This run uses the IHP SG13G2 PDK with a modified .lib file. The gates' delay, capacitance and power values were changed, so the results differ from those of the original IHP SG13G2. The other PDK files (.lef, .gds, wire RC) are unchanged.

`config.mk`:
```
export PLATFORM = ihp-sg13g2
export DESIGN_NAME = dac_spi_driver_flat
export DESIGN_NICKNAME = d
export VERILOG_FILES = /design/src/rtl/dac_spi_driver_if.sv /design/src/rtl/dac_spi_driver.sv /design/src/flat_wrapper.sv
export SDC_FILE = /design/constraint.sdc
export NUM_CORES = 1
export LEC_CHECK = 0
export BUFFER_PORTS_ARGS = -buffer_cell sg13g2_buf_4
export CAP_MARGIN = 20
export CORE_MARGIN = 30
export CORE_UTILIZATION = 32
export CTS_BUF_LIST = sg13g2_buf_2 sg13g2_buf_4 sg13g2_buf_8
export CTS_CLUSTER_DIAMETER = 50
export DETAILED_ROUTE_END_ITERATION = 7
export GPL_ROUTABILITY_DRIVEN = 0
export LIB_FILES = /design/modified/sg13g2_stdcell_typ_1p20V_25C.lib
export SLEW_MARGIN = 20
export SYNTH_ARGS = -nofsm -noshare
export SYNTH_HDL_FRONTEND = slang
export SYNTH_SLANG_ARGS = --single-unit
```
`constraint.sdc`:
```
create_clock -name Fg_CLK -period 1.14 [get_ports Fg_CLK]
set_input_delay 0.171 -clock Fg_CLK [delete_from_list [all_inputs] [get_ports Fg_CLK]]
set_output_delay 0.171 -clock Fg_CLK [all_outputs]
set_load 0.02 [all_outputs]
```
`src/rtl/dac_spi_driver_if.sv`:
```
// Sample handshake plus DAC serial pins between the DDS datapath and dac_spi_driver.
// The slave modport is the driver's view; the master modport is the upstream/board side.
interface dac_spi_driver_if;
    logic        SampleValid;
    logic [11:0] Sample;
    logic        Ready;
    logic        Dac_CSn;
    logic        Dac_SCK;
    logic        Dac_SDI;
    logic        Dac_LDACn;
    logic        FrameDone;
    logic [7:0]  DropCnt;

    modport slave (
        input  SampleValid, Sample,
        output Ready, Dac_CSn, Dac_SCK, Dac_SDI, Dac_LDACn, FrameDone, DropCnt
    );

    modport master (
        output SampleValid, Sample,
        input  Ready, Dac_CSn, Dac_SCK, Dac_SDI, Dac_LDACn, FrameDone, DropCnt
    );
endinterface

```
`src/rtl/dac_spi_driver.sv`:
```
// Ships each accepted 12-bit sample as a 16-bit MCP4921-style SPI frame, then pulses LDAC.
// All DAC pins are registered; SCK is produced by a divider, never by gating the clock.
module dac_spi_driver #(
    parameter int         CLK_DIV     = 2,
    parameter logic [3:0] CONFIG_BITS = 4'b0011
) (
    input  logic            Fg_CLK,
    input  logic            RESETn,
    dac_spi_driver_if.slave dac
);
    localparam int CW = (CLK_DIV > 1) ? $clog2(CLK_DIV) : 1;
    localparam logic [CW-1:0] DIV_LAST = CW'(CLK_DIV - 1);

    typedef enum logic [2:0] {
        ST_IDLE  = 3'd0,
        ST_SETUP = 3'd1,
        ST_SHIFT = 3'd2,
        ST_HOLD  = 3'd3,
        ST_LATCH = 3'd4
    } state_t;

    state_t        state_r,   state_nxt_s;
    logic [CW-1:0] div_cnt_r, div_cnt_nxt_s;
    logic [3:0]    bit_cnt_r, bit_cnt_nxt_s;
    logic [14:0]   shift_r,   shift_nxt_s;
    logic          sck_r,     sck_nxt_s;
    logic          sdi_r,     sdi_nxt_s;
    logic          csn_r,     csn_nxt_s;
    logic          ldacn_r,   ldacn_nxt_s;
    logic          ready_r,   ready_nxt_s;
    logic          done_r,    done_nxt_s;
    logic [7:0]    drop_r,    drop_nxt_s;
    logic          div_last_s;

    // Next-state and next-output logic for the frame sequencer and drop counter
    always_comb begin
        state_nxt_s   = state_r;
        div_cnt_nxt_s = div_cnt_r;
        bit_cnt_nxt_s = bit_cnt_r;
        shift_nxt_s   = shift_r;
        sck_nxt_s     = sck_r;
        sdi_nxt_s     = sdi_r;
        csn_nxt_s     = csn_r;
        ldacn_nxt_s   = ldacn_r;
        ready_nxt_s   = ready_r;
        done_nxt_s    = 1'b0;
        div_last_s    = (div_cnt_r == DIV_LAST);

        case (state_r)
            ST_IDLE: begin
                div_cnt_nxt_s = '0;
                if (dac.SampleValid) begin
                    state_nxt_s   = ST_SETUP;
                    ready_nxt_s   = 1'b0;
                    csn_nxt_s     = 1'b0;
                    bit_cnt_nxt_s = 4'd0;
                    shift_nxt_s   = {CONFIG_BITS[2:0], dac.Sample};
                    sdi_nxt_s     = CONFIG_BITS[3];
                end else begin
                    ready_nxt_s   = 1'b1;
                end
            end
            ST_SETUP: begin
                if (div_last_s) begin
                    div_cnt_nxt_s = '0;
                    state_nxt_s   = ST_SHIFT;
                    sck_nxt_s     = 1'b1;
                end else begin
                    div_cnt_nxt_s = div_cnt_r + CW'(1);
                end
            end
            ST_SHIFT: begin
                if (!div_last_s) begin
                    div_cnt_nxt_s = div_cnt_r + CW'(1);
                end else if (sck_r) begin
                    // Falling SCK is the only point where SDI advances to the next bit
                    div_cnt_nxt_s = '0;
                    sck_nxt_s     = 1'b0;
                    sdi_nxt_s     = shift_r[14];
                    shift_nxt_s   = {shift_r[13:0], 1'b0};
                end else if (bit_cnt_r == 4'd15) begin
                    div_cnt_nxt_s = '0;
                    state_nxt_s   = ST_HOLD;
                end else begin
                    div_cnt_nxt_s = '0;
                    bit_cnt_nxt_s = bit_cnt_r + 4'd1;
                    sck_nxt_s     = 1'b1;
                end
            end
            ST_HOLD: begin
                if (div_last_s) begin
                    div_cnt_nxt_s = '0;
                    state_nxt_s   = ST_LATCH;
                    csn_nxt_s     = 1'b1;
                    ldacn_nxt_s   = 1'b0;
                end else begin
                    div_cnt_nxt_s = div_cnt_r + CW'(1);
                end
            end
            ST_LATCH: begin
                if (div_last_s) begin
                    div_cnt_nxt_s = '0;
                    state_nxt_s   = ST_IDLE;
                    ldacn_nxt_s   = 1'b1;
                    done_nxt_s    = 1'b1;
                    ready_nxt_s   = 1'b1;
                end else begin
                    div_cnt_nxt_s = div_cnt_r + CW'(1);
                end
            end
            default: begin
                state_nxt_s   = ST_IDLE;
                div_cnt_nxt_s = '0;
                sck_nxt_s     = 1'b0;
                csn_nxt_s     = 1'b1;
                ldacn_nxt_s   = 1'b1;
                ready_nxt_s   = 1'b1;
            end
        endcase

        if (dac.SampleValid && !ready_r && (drop_r != 8'hFF)) begin
            drop_nxt_s = drop_r + 8'd1;
        end else begin
            drop_nxt_s = drop_r;
        end
    end

    // State and output registers; synchronous reset aborts any frame without LDAC
    always_ff @(posedge Fg_CLK) begin
        if (!RESETn) begin
            state_r   <= ST_IDLE;
            div_cnt_r <= '0;
            bit_cnt_r <= 4'd0;
            shift_r   <= 15'd0;
            sck_r     <= 1'b0;
            sdi_r     <= 1'b0;
            csn_r     <= 1'b1;
            ldacn_r   <= 1'b1;
            ready_r   <= 1'b1;
            done_r    <= 1'b0;
            drop_r    <= 8'd0;
        end else begin
            state_r   <= state_nxt_s;
            div_cnt_r <= div_cnt_nxt_s;
            bit_cnt_r <= bit_cnt_nxt_s;
            shift_r   <= shift_nxt_s;
            sck_r     <= sck_nxt_s;
            sdi_r     <= sdi_nxt_s;
            csn_r     <= csn_nxt_s;
            ldacn_r   <= ldacn_nxt_s;
            ready_r   <= ready_nxt_s;
            done_r    <= done_nxt_s;
            drop_r    <= drop_nxt_s;
        end
    end

    assign dac.Ready     = ready_r;
    assign dac.Dac_CSn   = csn_r;
    assign dac.Dac_SCK   = sck_r;
    assign dac.Dac_SDI   = sdi_r;
    assign dac.Dac_LDACn = ldacn_r;
    assign dac.FrameDone = done_r;
    assign dac.DropCnt   = drop_r;
endmodule
```
`src/flat_wrapper.sv`:
```
// flat-port wrapper written by rule: the top's interface ports become plain ports
module dac_spi_driver_flat 
#(
    parameter int         CLK_DIV     = 2,
    parameter logic [3:0] CONFIG_BITS = 4'b0011
)
  (Fg_CLK, RESETn, dac_SampleValid, dac_Sample, dac_Ready, dac_Dac_CSn, dac_Dac_SCK, dac_Dac_SDI, dac_Dac_LDACn, dac_FrameDone, dac_DropCnt);
  dac_spi_driver_if dac_i ();
  input  logic Fg_CLK;
  input  logic RESETn;
  input wire logic [$bits(dac_i.SampleValid)-1:0] dac_SampleValid;
  input wire logic [$bits(dac_i.Sample)-1:0] dac_Sample;
  output wire logic [$bits(dac_i.Ready)-1:0] dac_Ready;
  output wire logic [$bits(dac_i.Dac_CSn)-1:0] dac_Dac_CSn;
  output wire logic [$bits(dac_i.Dac_SCK)-1:0] dac_Dac_SCK;
  output wire logic [$bits(dac_i.Dac_SDI)-1:0] dac_Dac_SDI;
  output wire logic [$bits(dac_i.Dac_LDACn)-1:0] dac_Dac_LDACn;
  output wire logic [$bits(dac_i.FrameDone)-1:0] dac_FrameDone;
  output wire logic [$bits(dac_i.DropCnt)-1:0] dac_DropCnt;
  assign dac_i.SampleValid = dac_SampleValid;
  assign dac_i.Sample = dac_Sample;
  assign dac_Ready = dac_i.Ready;
  assign dac_Dac_CSn = dac_i.Dac_CSn;
  assign dac_Dac_SCK = dac_i.Dac_SCK;
  assign dac_Dac_SDI = dac_i.Dac_SDI;
  assign dac_Dac_LDACn = dac_i.Dac_LDACn;
  assign dac_FrameDone = dac_i.FrameDone;
  assign dac_DropCnt = dac_i.DropCnt;
  dac_spi_driver #(.CLK_DIV(CLK_DIV), .CONFIG_BITS(CONFIG_BITS)) u_core (.Fg_CLK(Fg_CLK), .RESETn(RESETn), .dac(dac_i));
endmodule
```
`ihp-sg13g2_excerpts/config.mk`:
```
# From ihp-sg13g2/config.mk (excerpt)
# The design's config.mk overrides what is set with ?=.
export DONT_USE_CELLS += \
sg13g2_lgcp_1 \
sg13g2_sighold \
sg13g2_slgcp_1 \
sg13g2_dfrbp_2
export CORE_MARGIN ?= 17.5
export PLACE_DENSITY ?= 0.65
export MIN_ROUTING_LAYER    ?= Metal2
export MAX_ROUTING_LAYER    ?= Metal5
```
`ihp-sg13g2_excerpts/tech.lef`:
```
# From ihp-sg13g2/lef/sg13g2_tech.lef (excerpt)
LAYER Metal1
  TYPE ROUTING ;
  DIRECTION HORIZONTAL ;
  PITCH 0.42 ;
  WIDTH 0.16 ;
END Metal1
LAYER Metal2
  TYPE ROUTING ;
  DIRECTION VERTICAL ;
  PITCH 0.48 ;
  WIDTH 0.20 ;
END Metal2
LAYER Metal3
  TYPE ROUTING ;
  DIRECTION HORIZONTAL ;
  PITCH 0.42 ;
  WIDTH 0.20 ;
END Metal3
LAYER Metal4
  TYPE ROUTING ;
  DIRECTION VERTICAL ;
  PITCH 0.48 ;
  WIDTH 0.20 ;
END Metal4
LAYER Metal5
  TYPE ROUTING ;
  DIRECTION HORIZONTAL ;
  PITCH 0.42 ;
  WIDTH 0.20 ;
END Metal5
# From ihp-sg13g2/lef/sg13g2_stdcell.lef (excerpt)
SITE CoreSite
  CLASS CORE ;
  SIZE 0.48 BY 3.78 ;
END CoreSite
```
`ihp-sg13g2_excerpts/setRC.tcl`:
```
# From ihp-sg13g2/setRC.tcl (excerpt)
# Resistance in kohm and capacitance in pF, per um of wire. Final timing uses extracted values instead.
set_layer_rc -layer Metal2 -resistance 2.53519E-03 -capacitance 1.69121E-04
set_layer_rc -layer Metal3 -resistance 1.54329E-03 -capacitance 1.82832E-04
set_layer_rc -layer Metal4 -resistance 6.31424E-04 -capacitance 1.66454E-04
set_layer_rc -layer Metal5 -resistance 6.84051E-04 -capacitance 8.57431E-05
set_wire_rc -signal -resistance 2.07259E-03 -capacitance 1.73072E-04
set_wire_rc -clock -resistance 2.48603E-03 -capacitance 1.44812E-04
```
`ihp-sg13g2_excerpts/modified/cells.lib`:
```
/* modified .lib (not the original values) */
/* An excerpt, not the whole library; the values are the modified ones that the flow read. Cells:
   for some kinds of gate, the type with the most total area after synthesis of run 1. It also
   covers part of the worst setup path after layout of run 1. Delay tables are given for some arcs
   of that path, cut to the rows and columns near its slews and loads. Further tables are examples,
   with their first few index points only. Everything else is left out. */
/* /design/modified/sg13g2_stdcell_typ_1p20V_25C.lib (modified) */
library (sg13g2_stdcell_typ_1p20V_25C) {
  delay_model : table_lookup;
  capacitive_load_unit (1,pf);
  leakage_power_unit : "1pW";
  time_unit : "1ns";
  voltage_unit : "1V";
  nom_voltage : 1.2;
  power_lut_template (POWER_7x7ds1) {
    variable_1 : input_transition_time;
    variable_2 : total_output_net_capacitance;
  }
  lu_table_template (TIMING_DELAY_7x7ds1) {
    variable_1 : input_net_transition;
    variable_2 : total_output_net_capacitance;
  }
  power_lut_template (passive_POWER_7x1ds1) {
    variable_1 : input_transition_time;
  }
  cell (sg13g2_a21oi_1) {
    area : 9.072;
    cell_leakage_power : 83.5682;
    pin (Y) {
      direction : "output";
      function : "!((A1*A2)+B1)";
      max_capacitance : 0.3;
      timing () {
        related_pin : "A1";
        timing_sense : negative_unate;
        timing_type : combinational;
        cell_rise (TIMING_DELAY_7x7ds1) {
          index_1 ("0.0186, 0.0966");
          index_2 ("0.001, 0.0234, 0.039");
          values ( \
            "0.0370591, 0.141175, 0.212301", \
            "0.0573918, 0.166818, 0.238279" \
          );
        }
      }
    }
    pin (A1) {
      direction : "input";
      capacitance : 0.00229058;
    }
    pin (A2) {
      direction : "input";
      capacitance : 0.00231761;
    }
    pin (B1) {
      direction : "input";
      capacitance : 0.0021875;
    }
  }
  cell (sg13g2_and3_1) {
    area : 12.7008;
    cell_leakage_power : 114.396;
    pin (X) {
      direction : "output";
      function : "(A*B*C)";
      max_capacitance : 0.3;
      timing () {
        related_pin : "C";
        timing_sense : positive_unate;
        timing_type : combinational;
        cell_fall (TIMING_DELAY_7x7ds1) {
          index_1 ("0.0186, 0.0966");
          index_2 ("0.001, 0.0234");
          values ( \
            "0.0428574, 0.079241", \
            "0.0667108, 0.10354" \
          );
        }
      }
    }
    pin (A) {
      direction : "input";
      capacitance : 0.00190179;
    }
    pin (B) {
      direction : "input";
      capacitance : 0.00188581;
    }
    pin (C) {
      direction : "input";
      capacitance : 0.00189186;
    }
  }
  cell (sg13g2_buf_1) {
    area : 7.2576;
    pin (X) {
      direction : "output";
      function : "A";
      max_capacitance : 0.3;
      timing () {
        related_pin : "A";
        timing_sense : positive_unate;
        timing_type : combinational;
        cell_fall (TIMING_DELAY_7x7ds1) {
          index_1 ("0.0966, 0.174");
          index_2 ("0.001, 0.0234, 0.039, 0.0648");
          values ( \
            "0.0846265, 0.140715, 0.175314, 0.23218", \
            "0.104367, 0.161829, 0.196537, 0.253554" \
          );
        }
      }
    }
    pin (A) {
      direction : "input";
      capacitance : 0.00201442;
    }
  }
  cell (sg13g2_buf_8) {
    area : 23.5872;
    cell_leakage_power : 374.053;
    pin (X) {
      direction : "output";
      function : "A";
      max_capacitance : 2.4;
    }
    pin (A) {
      direction : "input";
      capacitance : 0.00762354;
    }
  }
  cell (sg13g2_dfrbpq_1) {
    area : 48.9888;
    cell_leakage_power : 342.046;
    pin (Q) {
      direction : "output";
      function : "IQ";
      max_capacitance : 0.3;
      timing () {
        related_pin : "CLK";
        timing_sense : non_unate;
        timing_type : rising_edge;
        cell_rise (TIMING_DELAY_7x7ds1) {
          index_1 ("0.0186, 0.0966");
          index_2 ("0.0234, 0.039");
          values ( \
            "0.152874, 0.182762", \
            "0.179194, 0.209162" \
          );
        }
      }
    }
    pin (CLK) {
      direction : "input";
      capacitance : 0.00282507;
      internal_power () {
        rise_power (passive_POWER_7x1ds1) {
          index_1 ("0.0186, 0.0966");
          values ( \
            "0.00806416, 0.00778216" \
          );
        }
      }
    }
    pin (D) {
      direction : "input";
      capacitance : 0.00144801;
    }
    pin (RESET_B) {
      direction : "input";
      capacitance : 0.00518839;
    }
    ff (IQ,IQN) {
      clear : "RESET_B'";
      clocked_on : "CLK";
      next_state : "D";
    }
  }
  cell (sg13g2_inv_1) {
    area : 5.4432;
    cell_leakage_power : 32.1316;
    pin (Y) {
      direction : "output";
      function : "!(A)";
      max_capacitance : 0.3;
      timing () {
        related_pin : "A";
        timing_sense : negative_unate;
        timing_type : combinational;
        cell_fall (TIMING_DELAY_7x7ds1) {
          index_1 ("0.0186, 0.0966, 0.174, 0.3294");
          index_2 ("0.0234, 0.039");
          values ( \
            "0.0800845, 0.118335", \
            "0.130813, 0.172585", \
            "0.168603, 0.217751", \
            "0.225152, 0.288553" \
          );
        }
      }
    }
    pin (A) {
      direction : "input";
      capacitance : 0.00289612;
    }
  }
  cell (sg13g2_mux2_1) {
    area : 18.144;
    cell_leakage_power : 201.998;
    pin (X) {
      direction : "output";
      function : "(!S*A0)+(S*A1)";
      max_capacitance : 0.3;
      timing () {
        related_pin : "A0";
        timing_sense : positive_unate;
        timing_type : combinational;
        cell_rise (TIMING_DELAY_7x7ds1) {
          index_1 ("0.0186, 0.0966");
          index_2 ("0.001, 0.0234, 0.039");
          values ( \
            "0.0754296, 0.142855, 0.185236", \
            "0.109336, 0.177079, 0.219553" \
          );
        }
      }
    }
    pin (A0) {
      direction : "input";
      capacitance : 0.00241908;
    }
    pin (A1) {
      direction : "input";
      capacitance : 0.00250961;
    }
    pin (S) {
      direction : "input";
      capacitance : 0.00439377;
    }
  }
  cell (sg13g2_nand3_1) {
    area : 9.072;
    cell_leakage_power : 54.0546;
    pin (Y) {
      direction : "output";
      function : "!(A*B*C)";
      max_capacitance : 0.3;
      timing () {
        related_pin : "C";
        timing_sense : negative_unate;
        timing_type : combinational;
        cell_fall (TIMING_DELAY_7x7ds1) {
          index_1 ("0.0966, 0.174, 0.3294");
          index_2 ("0.001, 0.0234, 0.039");
          values ( \
            "0.0555382, 0.149921, 0.212518", \
            "0.0669256, 0.167623, 0.231044", \
            "0.0825768, 0.197937, 0.265012" \
          );
        }
      }
      internal_power () {
        related_pin : "C";
        rise_power (POWER_7x7ds1) {
          index_1 ("0.0186, 0.0966");
          index_2 ("0.001, 0.0234");
          values ( \
            "0.00174628, 0.00175513", \
            "0.00158863, 0.00167591" \
          );
        }
      }
    }
    pin (A) {
      direction : "input";
      capacitance : 0.00316775;
    }
    pin (B) {
      direction : "input";
      capacitance : 0.00331044;
    }
    pin (C) {
      direction : "input";
      capacitance : 0.00327709;
    }
  }
  cell (sg13g2_nor2_1) {
    area : 7.2576;
    cell_leakage_power : 77.9481;
    pin (Y) {
      direction : "output";
      function : "!(A+B)";
      max_capacitance : 0.3;
      timing () {
        related_pin : "A";
        timing_sense : negative_unate;
        timing_type : combinational;
        cell_rise (TIMING_DELAY_7x7ds1) {
          index_1 ("0.0186, 0.0966");
          index_2 ("0.001, 0.0234");
          values ( \
            "0.0322999, 0.133146", \
            "0.0505202, 0.157111" \
          );
        }
      }
    }
    pin (A) {
      direction : "input";
      capacitance : 0.00252376;
    }
    pin (B) {
      direction : "input";
      capacitance : 0.00242282;
    }
  }
  cell (sg13g2_o21ai_1) {
    area : 9.072;
    cell_leakage_power : 64.5864;
    pin (Y) {
      direction : "output";
      function : "!((A1+A2)*B1)";
      max_capacitance : 0.3;
      timing () {
        related_pin : "A1";
        timing_sense : negative_unate;
        timing_type : combinational;
        cell_rise (TIMING_DELAY_7x7ds1) {
          index_1 ("0.0966, 0.174, 0.3294");
          index_2 ("0.001, 0.0234");
          values ( \
            "0.082953, 0.222748", \
            "0.0990791, 0.246876", \
            "0.121957, 0.291033" \
          );
        }
      }
      internal_power () {
        related_pin : "B1";
        rise_power (POWER_7x7ds1) {
          index_1 ("0.0186, 0.0966");
          index_2 ("0.001, 0.0234, 0.039");
          values ( \
            "0.00148448, 0.00193465, 0.00192797", \
            "0.00135005, 0.00172776, 0.00176192" \
          );
        }
      }
    }
    pin (A1) {
      direction : "input";
      capacitance : 0.00259609;
    }
    pin (A2) {
      direction : "input";
      capacitance : 0.00257226;
    }
    pin (B1) {
      direction : "input";
      capacitance : 0.00247142;
    }
  }
  cell (sg13g2_or2_1) {
    area : 9.072;
    cell_leakage_power : 98.8097;
    pin (X) {
      direction : "output";
      function : "(A+B)";
      max_capacitance : 0.3;
      timing () {
        related_pin : "A";
        timing_sense : positive_unate;
        timing_type : combinational;
        cell_rise (TIMING_DELAY_7x7ds1) {
          index_1 ("0.0186, 0.0966");
          index_2 ("0.001, 0.0234, 0.039");
          values ( \
            "0.0546757, 0.118671, 0.160801", \
            "0.0907245, 0.155227, 0.197409" \
          );
        }
      }
    }
    pin (A) {
      direction : "input";
      capacitance : 0.00204906;
    }
    pin (B) {
      direction : "input";
      capacitance : 0.00190661;
    }
  }
  cell (sg13g2_tiehi) {
    area : 7.2576;
    cell_leakage_power : 35.4203;
    pin (L_HI) {
      direction : "output";
      function : "1";
    }
  }
  cell (sg13g2_xnor2_1) {
    area : 14.5152;
    cell_leakage_power : 109.07;
    pin (Y) {
      direction : "output";
      function : "!(A^B)";
      max_capacitance : 0.3;
      timing () {
        related_pin : "A";
        timing_sense : non_unate;
        timing_type : combinational;
        cell_rise (TIMING_DELAY_7x7ds1) {
          index_1 ("0.0186, 0.0966, 0.174");
          index_2 ("0.001, 0.0234");
          values ( \
            "0.0364454, 0.124898", \
            "0.0548983, 0.146451", \
            "0.0663616, 0.165066" \
          );
        }
      }
    }
    pin (A) {
      direction : "input";
      capacitance : 0.00449743;
    }
    pin (B) {
      direction : "input";
      capacitance : 0.00407065;
    }
  }
}
```
Results with the modified .lib:
# Use of the excerpt's cells after synthesis of run 1
# synth_cells_by_type
cell,count,total_area_um2
dfrbpq_1,37,1812.6
nand3_1,29,263.1
o21ai_1,26,235.9
and3_1,12,152.4
nor2_1,20,145.2
a21oi_1,9,81.6
inv_1,14,76.2
mux2_1,4,72.6
buf_8,2,47.2
buf_1,6,43.5
xnor2_1,1,14.5
or2_1,1,9.1
tiehi,1,7.3
types not in the excerpt (15),65,676.7
total,227,3637.8

# Slew, load and delay along the final worst setup path of run 1
# Loads are pin plus wire capacitance. Wire resistance can move a delay away from a plain table lookup.
# layout_launch
kind,register to register
launch_clock_arrival_ns,0.2167
# layout_path_arcs
cell,pins,edge_in_out,input_wire_delay_ns,input_slew_ns,load_cap_pF,arc_delay_ns,t_out_ns
dfrbpq_1,CLK -> Q,rise -> rise,0.0000,0.0414,0.0352,0.1829,0.3996
inv_1,A -> Y,rise -> fall,0.0003,0.1023,0.0375,0.1716,0.5715
buf_1,A -> X,fall -> fall,0.0001,0.1424,0.0302,0.1679,0.7394
o21ai_1,A1 -> Y,fall -> rise,0.0004,0.0992,0.0079,0.1264,0.8662
nand3_1,C -> Y,rise -> fall,0.0001,0.1019,0.0035,0.0669,0.9333
and3_1,C -> X,fall -> fall,0.0000,0.0511,0.0031,0.0563,0.9896
# layout_path_end
t_arrival_ns,0.9896
t_required_ns,1.2822
setup_slack_ns,0.2926

Results with the modified .lib:
==> out/metrics.cfg, run 1 <==
[setup_path]
reg2regPathDepth = 5
cp_top_family = buffers and inverters
r2r_end = u_core.shift_r[10]
regToRegStartpoint = u_core.state_r[1]
critical_path_class = reg -> reg
r2r_slack_ns = 0.29
critPathRequiredTime_ns = 1.28
cp_num_buf_inv = 2
worstPathMaxFanout = 8
endpoint_kind = flop
critical_path.cell_chain = inv_1, buf_1, o21ai_1, nand3_1, and3_1
critPathLaunchType = flop
arrival_ns = 0.99
cp_slowest_cell = dfrbpq_1
cpPeakStageDelay_ns = 0.18

[sta]
finClkSkew_ns = 0.00618
grt_setup_unrepaired = no
tns_ns = 0
slew_viol_final = 0
fin_crit_sh = 0.743
max_freq_mhz = 1180
drv_fanout = 0
tightest_slew_ns = 0.187
period_minus_slack_ns = 0.847
hold_viol_final = 0
setup_viol = 0
max-slew-margin-rel = 0.925

[global_route]
grt_pass1_wl_mm = 10.6
first_global_vias = 1761
track_usage = 0.0334
antenna_found_initial = 0
gr-total-overflow = 0
grt_start_max_net_pins = 9

[clock_network]
post_cts_resized = 0
hold_buffers = 0
cts_tree = built
postCtsSetupBuffers = 0
ctsHtreeMaxLevel = 3
ctsLongestPathBuffers = 2
cts-root-buf = buf_4
insertion_delay_ns = 0.22
path_clk_slew_ns = 0.04
cts_buffers = 9
cts_sinks = 37

[place]
dp_hpwl_mm = 5.28
port_buffers = 28

[layout]
drive_gt1_frac = 0.124
fin_nets = 320
final_util = 0.391
n_antenna_cell = 0
syn2layout_area_growth_pct = 20.6
final_cell_mix = buf_4, dfrbpq_1, tiehi

[floorplanning]
die-area_um2 = 27800
coreArea_um2 = 11200
die_h_um = 167
rows = 28
dieWidth_um = 167
start_util = 0.324
taps = 0
ioPinCount = 29

[routing]
remaining_drc_errors = 0
wirelength_mm = 6.67
vias = 1692
dr.pass1.iters = 4
drtAntennaViolNets = 0
drtIter0Drc = 86
viasPerCell = 5.53
wire_per_inst_um = 21.8

[power]
leakage_nw = 272
p_per_area_nw_per_um2 = 477
ir_drop_mv = 4.09

[worst_hold_path]
min_from = RESETn
hold_path_depth = 3
hold_end = u_core.dac.DropCnt[2]
worstHoldPathType = in -> reg

[synthesis]
synth_area_um2 = 3640
postSynthAreaPerCell_um2 = 16.0
syn-instance-count = 227
synth-seq-cells = 37
yosys_warnings = 1
yosysUniqueCellTypes = 28
yosysSeqAreaShare = 0.498

[run_status]
status = complete, no violations

[flow_run]
maxCapViolCount = 0

## flip-flops by register name, summed over array words and instances, names as in the netlist
| name | count |
|---|---|
| u_core.dac.Dac_SCK | 1 |
| u_core.dac.Dac_LDACn | 1 |
| u_core.dac.Dac_SDI | 1 |
| u_core.dac.DropCnt | 8 |
| u_core.dac.Dac_CSn | 1 |
| u_core.dac.Ready | 1 |
| u_core.shift_r | 15 |
| u_core.dac.FrameDone | 1 |
| u_core.state_r | 3 |
| u_core.bit_cnt_r | 4 |
| u_core.div_cnt_r | 1 |
## metrics by stage
stage	power (mW)	instance area [um^2]	std cells	hold slack, ns	worst slack [ns]
floorplan	1.53	3900	263	0.176	0.420
global placement	1.60	4240	294	0.190	0.315
detailed placement	1.60	4240	294	0.188	0.300
CTS	2.12	4390	306	0.0731	0.300
global route	2.19	4390	306	0.0641	0.230
finish	2.09	4390	306	0.0858	0.293
## layout make-up
type | instances | area, um^2
fillers | 736 | 6840
inverters | 14 | 76.2
flip-flops and latches | 37 | 1810
clock inverters | 3 | 16.3
tie cells | 37 | 269
multi-input cells | 160 | 1550
clock buffers | 9 | 131
repair buffers | 46 | 539
## cells in the mapped netlist (all sizes together)
cell type / n / share of area
a21o: 3 / 0.010
a21oi: 9 / 0.022
a221oi: 4 / 0.016
a22oi: 3 / 0.0089
and2: 6 / 0.015
and3: 12 / 0.042
and4: 1 / 0.0040
buf: 15 / 0.054
dfrbpq: 37 / 0.50
inv: 14 / 0.021
mux2: 4 / 0.020
nand2: 10 / 0.020
nand2b: 14 / 0.035
nand3: 29 / 0.072
nand3b: 3 / 0.010
nand4: 1 / 0.0030
nor2: 20 / 0.040
nor2b: 4 / 0.010
nor3: 5 / 0.012
nor4: 4 / 0.012
o21ai: 26 / 0.065
or2: 1 / 0.0025
tiehi: 1 / 0.0020
xnor2: 1 / 0.0040
## metal layers
metal   track usage  wire length, um  share of wire
Metal3       0.0506             2860           0.43
Metal5            0                0              0
Metal2       0.0870             3640           0.55
Metal4            0              168          0.025
## worst max path at each step
stage,from,end,slack [ns],depth (start not counted)
2_1_floorplan,u_core.state_r[2],u_core.shift_r[12],0.42,6
3_3_place_gp,u_core.state_r[1],u_core.shift_r[10],0.31,5
3_5_place_dp,dac_SampleValid,u_core.dac.DropCnt[4],0.30,4
4_1_cts,u_core.state_r[1],u_core.shift_r[10],0.30,5
5_1_grt,u_core.state_r[1],u_core.shift_r[10],0.23,5
6_report,u_core.state_r[1],u_core.shift_r[10],0.29,5
## logic make-up after synthesis
family / after synthesis / synth area share
and+or+nand+nor: 110 / 0.278
AOI/OAI and AO/OA: 45 / 0.123
other: 1 / 0.00200
buffers and inverters: 29 / 0.0748
xor gates and xnor gates: 1 / 0.00399
DFF: 37 / 0.498
muxes: 4 / 0.0200
## worst reg2reg max path, stage delays in order (launching register included)
cell and delay (ns):
dfrbpq_1 0.18, inv_1 0.17, buf_1 0.17, o21ai_1 0.13
nand3_1 0.07, and3_1 0.06
## report_power, final
part           internal, mW  switching [mW]
Clock                 0.204           0.306
Combinational        0.0875           0.137
Sequential             1.33          0.0284
Note: power is estimated with default switching activity, not from simulation.
==> run 2, diff against run 1 <==
ABC_AREA = 1   (was default)
clock period = 0.8 ns   (was 1.14 ns; I/O delays follow)
Results with the modified .lib:
==> out/metrics.cfg, run 2 <==
[global_route]
first_global_vias = 1878
grt_start_max_net_pins = 9
antenna_found_initial = 0
gr-total-overflow = 0
grt_pass1_wl_mm = 10.7
track_usage = 0.0331

[layout]
n_antenna_cell = 0
layout.cells.non_filler = 388
final_cell_mix = nand2_1, nor2_1, buf_4, tiehi, dfrbpq_1
ff_latch_area_um2 = 1820
drive_gt1_frac = 0.237
largest_register = u_core.shift_r
fin_nets = 398
final_common_cell = nand2_1
n_fill_cell = 735
multiInputGateArea_um2 = 1760
syn2layout_area_growth_pct = 38.3
largest_register_ffs = 15

[routing]
wire_per_inst_um = 17.4
drtAntennaViolNets = 0
wirelength_mm = 6.76
dr.pass1.iters = 4
drtIter0Drc = 56
viasPerCell = 4.88
remaining_drc_errors = 0
vias = 1892

[flow_run]
maxCapViolCount = 0

[floorplanning]
taps = 0
coreArea_um2 = 11300
die_h_um = 167
die-area_um2 = 28000
start_util = 0.325
dieWidth_um = 167
rows = 28
ioPinCount = 29

[setup_path]
endpoint_kind = flop
critical_path_class = reg -> reg
critPathRequiredTime_ns = 0.94
worstPathMaxFanout = 8
critPathLaunchType = flop
arrival_ns = 0.94
reg2regPathDepth = 9

[synthesis]
yosysSeqAreaShare = 0.492
synth_common_cells = nand2_1, nor2_1, dfrbpq_1
yosys_warnings = 1
synthTopCellsByArea = dfrbpq_1, nand2_1, nor2_1
syn-instance-count = 273
synth_flop_cell = dfrbpq_1
synth.top_cell.area_share = 0.492
synth_area_um2 = 3690
synth_top_area_cell = dfrbpq_1
postSynthAreaPerCell_um2 = 13.5
yosysUniqueCellTypes = 23
synth-seq-cells = 37
synth_most_common_cell = nand2_1

[sta]
grt_setup_unrepaired = yes
hold_viol_final = 0
fin_crit_sh = 0.993
setup_viol = 0
max_freq_mhz = 1260
period_minus_slack_ns = 0.794
max-slew-margin-rel = 0.936
tns_ns = 0
setup_ws_ns = 0.00572
drv_fanout = 0
slew_viol_final = 0
whs_ns = 0.0438
tightest_slew_ns = 0.160
finClkSkew_ns = 0.00480

[power]
p_per_area_nw_per_um2 = 1070
leakage_nw = 250
ir_drop_mv = 9.63
p_total_mw = 5.47

[clock_network]
cts_sinks = 37
cts_tree = built
cts_buffers = 9
ctsHtreeMaxLevel = 3
hold_buffers = 0
ctsLongestPathBuffers = 2
path_clk_slew_ns = 0.05
insertion_delay_ns = 0.22
cts-root-buf = buf_4

[place]
port_buffers = 28
dp_hpwl_mm = 5.20
place_inst = 363
place_ws_ns = -0.0937

[run_status]
status = complete, no violations

[worst_hold_path]
hold_path_depth = 3
worstHoldPathType = in -> reg

==> run 2: cell families after synthesis <==
group / Yosys count / share of synthesized area
AO/OA/AOI/OAI: 39 / 0.0960
XOR/XNOR: 5 / 0.0197
buffers and inverters: 36 / 0.0630
flip-flops: 37 / 0.492
other: 1 / 0.00197
AND/OR/NAND/NOR: 155 / 0.327
==> run 2: worst paths after layout <==
kind,endpoint,slack [ns],startpoint
worst min-delay path,u_core.shift_r[0],0.04,dac_Sample[0]
worst min register to register,u_core.dac.Dac_CSn,0.19,u_core.dac.Dac_CSn
worst max register to register,u_core.shift_r[11],0.006,u_core.state_r[2]
worst max-delay path,u_core.shift_r[11],0.006,u_core.state_r[2]
==> run 2: layer usage <==
layer,routed length (um),part of all wire,up-vias,GRT usage
Metal1,-,-,1086,-
Metal2,3550,0.52,778,0.0731
Metal3,3140,0.46,25,0.0605
Metal4,69,0.010,3,0
Metal5,6,0.00089,-,0
==> run 2: repair_timing <==
item	4_1_cts	5_1_grt
resized for setup	11	40
endpoints found under the setup margin	11	31
setup buffers	2	7
endpoints found under the hold margin	0	0
pin swaps	2	7
==> run 2: layout make-up <==
type	count	area share
sequential	37	0.357
timing repair buffer	72	0.180
clock buffer	13	0.0328
tie	37	0.0527
clock inverter	3	0.00320
multi-input combinational	199	0.345
inverter	27	0.0292
==> run 2: per-stage QoR <==
stage / utilization / cell area (um^2)
after floorplan: - / 3950
after global placement: 0.402 / 4560
after detailed placement: 0.403 / 4570
after CTS: 0.426 / 4820
after global routing: 0.450 / 5100
final: 0.450 / 5100
==> run 2: critical path, cell delays in order (launching register included) <==
cell,delay (ns)
dfrbpq_2,0.14
nor2_2,0.06
nand2_2,0.06
buf_1,0.08
o21ai_1,0.10
buf_8,0.12
buf_8,0.08
nand2b_1,0.04
nand2_1,0.03
nor2_2,0.02
==> run 2: where the power goes <==
part	total [mW]	internal, mW	switching [mW]
clock	0.793	0.355	0.438
sequential	2.45	2.28	0.163
combinational	2.23	0.914	1.32
total	5.47	3.55	1.92
==> run 3, diff against run 2 <==
ABC_AREA = default   (was 1)
CORE_ASPECT_RATIO = 2   (was default)
Results with the modified .lib:
==> out/metrics.cfg, run 3 (synthesized netlist as in run 1, its figures left out) <==
[layout]
largest_register = u_core.shift_r
syn2layout_area_growth_pct = 26.2
n_antenna_cell = 0
final_area_um2 = 4590
drive_gt1_frac = 0.162
layout.cells.non_filler = 314
fin_nets = 328
final_util = 0.416
final_cell_mix = dfrbpq_1, tiehi, nand3_1, buf_4, o21ai_1
largest_register_ffs = 15

[sta]
hold_viol_final = 0
setup_ws_ns = 0.0627
drv_fanout = 0
tns_ns = 0
max_freq_mhz = 1360
setup_viol = 0
fin_crit_sh = 0.922
max-slew-margin-rel = 0.930
period_minus_slack_ns = 0.737
slew_viol_final = 0
tightest_slew_ns = 0.175
finClkSkew_ns = 0.00315

[routing]
detailroute.wirelength.metal4_um = 263
wirelength_mm = 7.32
drtIter0Drc = 122
vias = 1744
viasPerCell = 5.55
wl_metal3_mm = 2.78
dr.pass1.iters = 4
remaining_drc_errors = 0
wl_metal2_mm = 4.28
wire_per_inst_um = 23.3
drtAntennaViolNets = 0

[place]
placed_area_um2 = 4330
place_inst = 302
dp_hpwl_mm = 5.88
place_ws_ns = 0.0175
port_buffers = 28

[floorplanning]
die-area_um2 = 28500
rows = 39
dieWidth_um = 135
coreArea_um2 = 11000
start_util = 0.330
ioPinCount = 29
die_h_um = 211
taps = 0

[global_route]
grt_start_max_net_pins = 9
antenna_found_initial = 0
track_usage = 0.0373
grt_pass1_wl_mm = 11.3
gr-total-overflow = 0
first_global_vias = 1768

[setup_path]
critPathLaunchType = flop
critical_path_class = reg -> reg
critPathRequiredTime_ns = 0.89
worstPathMaxFanout = 8
arrival_ns = 0.82
endpoint_kind = flop

[clock_network]
ctsHtreeMaxLevel = 3
insertion_delay_ns = 0.17
cts_tree = built
ctsLongestPathBuffers = 2
cts-root-buf = buf_8
hold_buffers = 0
cts_sinks = 37
path_clk_slew_ns = 0.03
cts_buffers = 9

[power]
p_per_area_nw_per_um2 = 734
leakage_nw = 259
ir_drop_mv = 6.79

[flow_run]
maxCapViolCount = 0

[worst_hold_path]
worstHoldPathType = in -> reg

[run_status]
status = complete, no violations

run 3: path summary, 6_finish.rpt:
check | start | end | slack [ns] | depth (start not counted)
worst min register to register | u_core.bit_cnt_r[3] | u_core.bit_cnt_r[3] | 0.20 | 2
worst max-delay path | u_core.state_r[1] | u_core.bit_cnt_r[2] | 0.06 | 5
worst min-delay path | RESETn | u_core.shift_r[2] | 0.09 | 2
worst max register to register | u_core.state_r[1] | u_core.bit_cnt_r[2] | 0.06 | 5
run 3: cell type report:
type,count,area (um^2)
Clock buffer,9,212
Clock inverter,3,16.3
Fill cell,715,6450
Inverter,14,76.2
Multi-Input combinational cell,160,1570
Sequential cell,37,1810
Tie cell,37,269
Timing Repair Buffer,54,633
run 3: critical path: stages, from the launching register on:
cell	delay, ns
dfrbpq_1	0.13
buf_8	0.08
nor3_1	0.16
a21oi_1	0.12
and2_1	0.06
mux2_1	0.10
run 3: per-stage QoR:
stage                     hold slack [ns]  total power [mW]
final                              0.0892              3.37
after global routing               0.0828              3.54
after CTS                          0.0831              3.40
after detailed placement            0.191              2.30
after global placement              0.186              2.30
after floorplan                     0.176              2.18
run 3: where the power goes:
part	internal (mW)	total, mW	switching (mW)
sequential	1.90	1.95	0.0443
clock	0.571	1.08	0.507
combinational	0.139	0.341	0.202
run 3: what timing repair did:
| item | in CTS | in global routing |
|---|---|---|
| setup buffers | 0 | 0 |
| endpoints found under the setup margin | 0 | 6 |
| resized for setup | 0 | 7 |
run 3: layer usage:
layer   global-route usage  share of wire  vias to the layer above
Metal5                   0              0                        -
Metal4                   0          0.036                        0
Metal3              0.0524           0.38                       46
Metal2               0.102           0.58                      744
Metal1                   -              -                      954
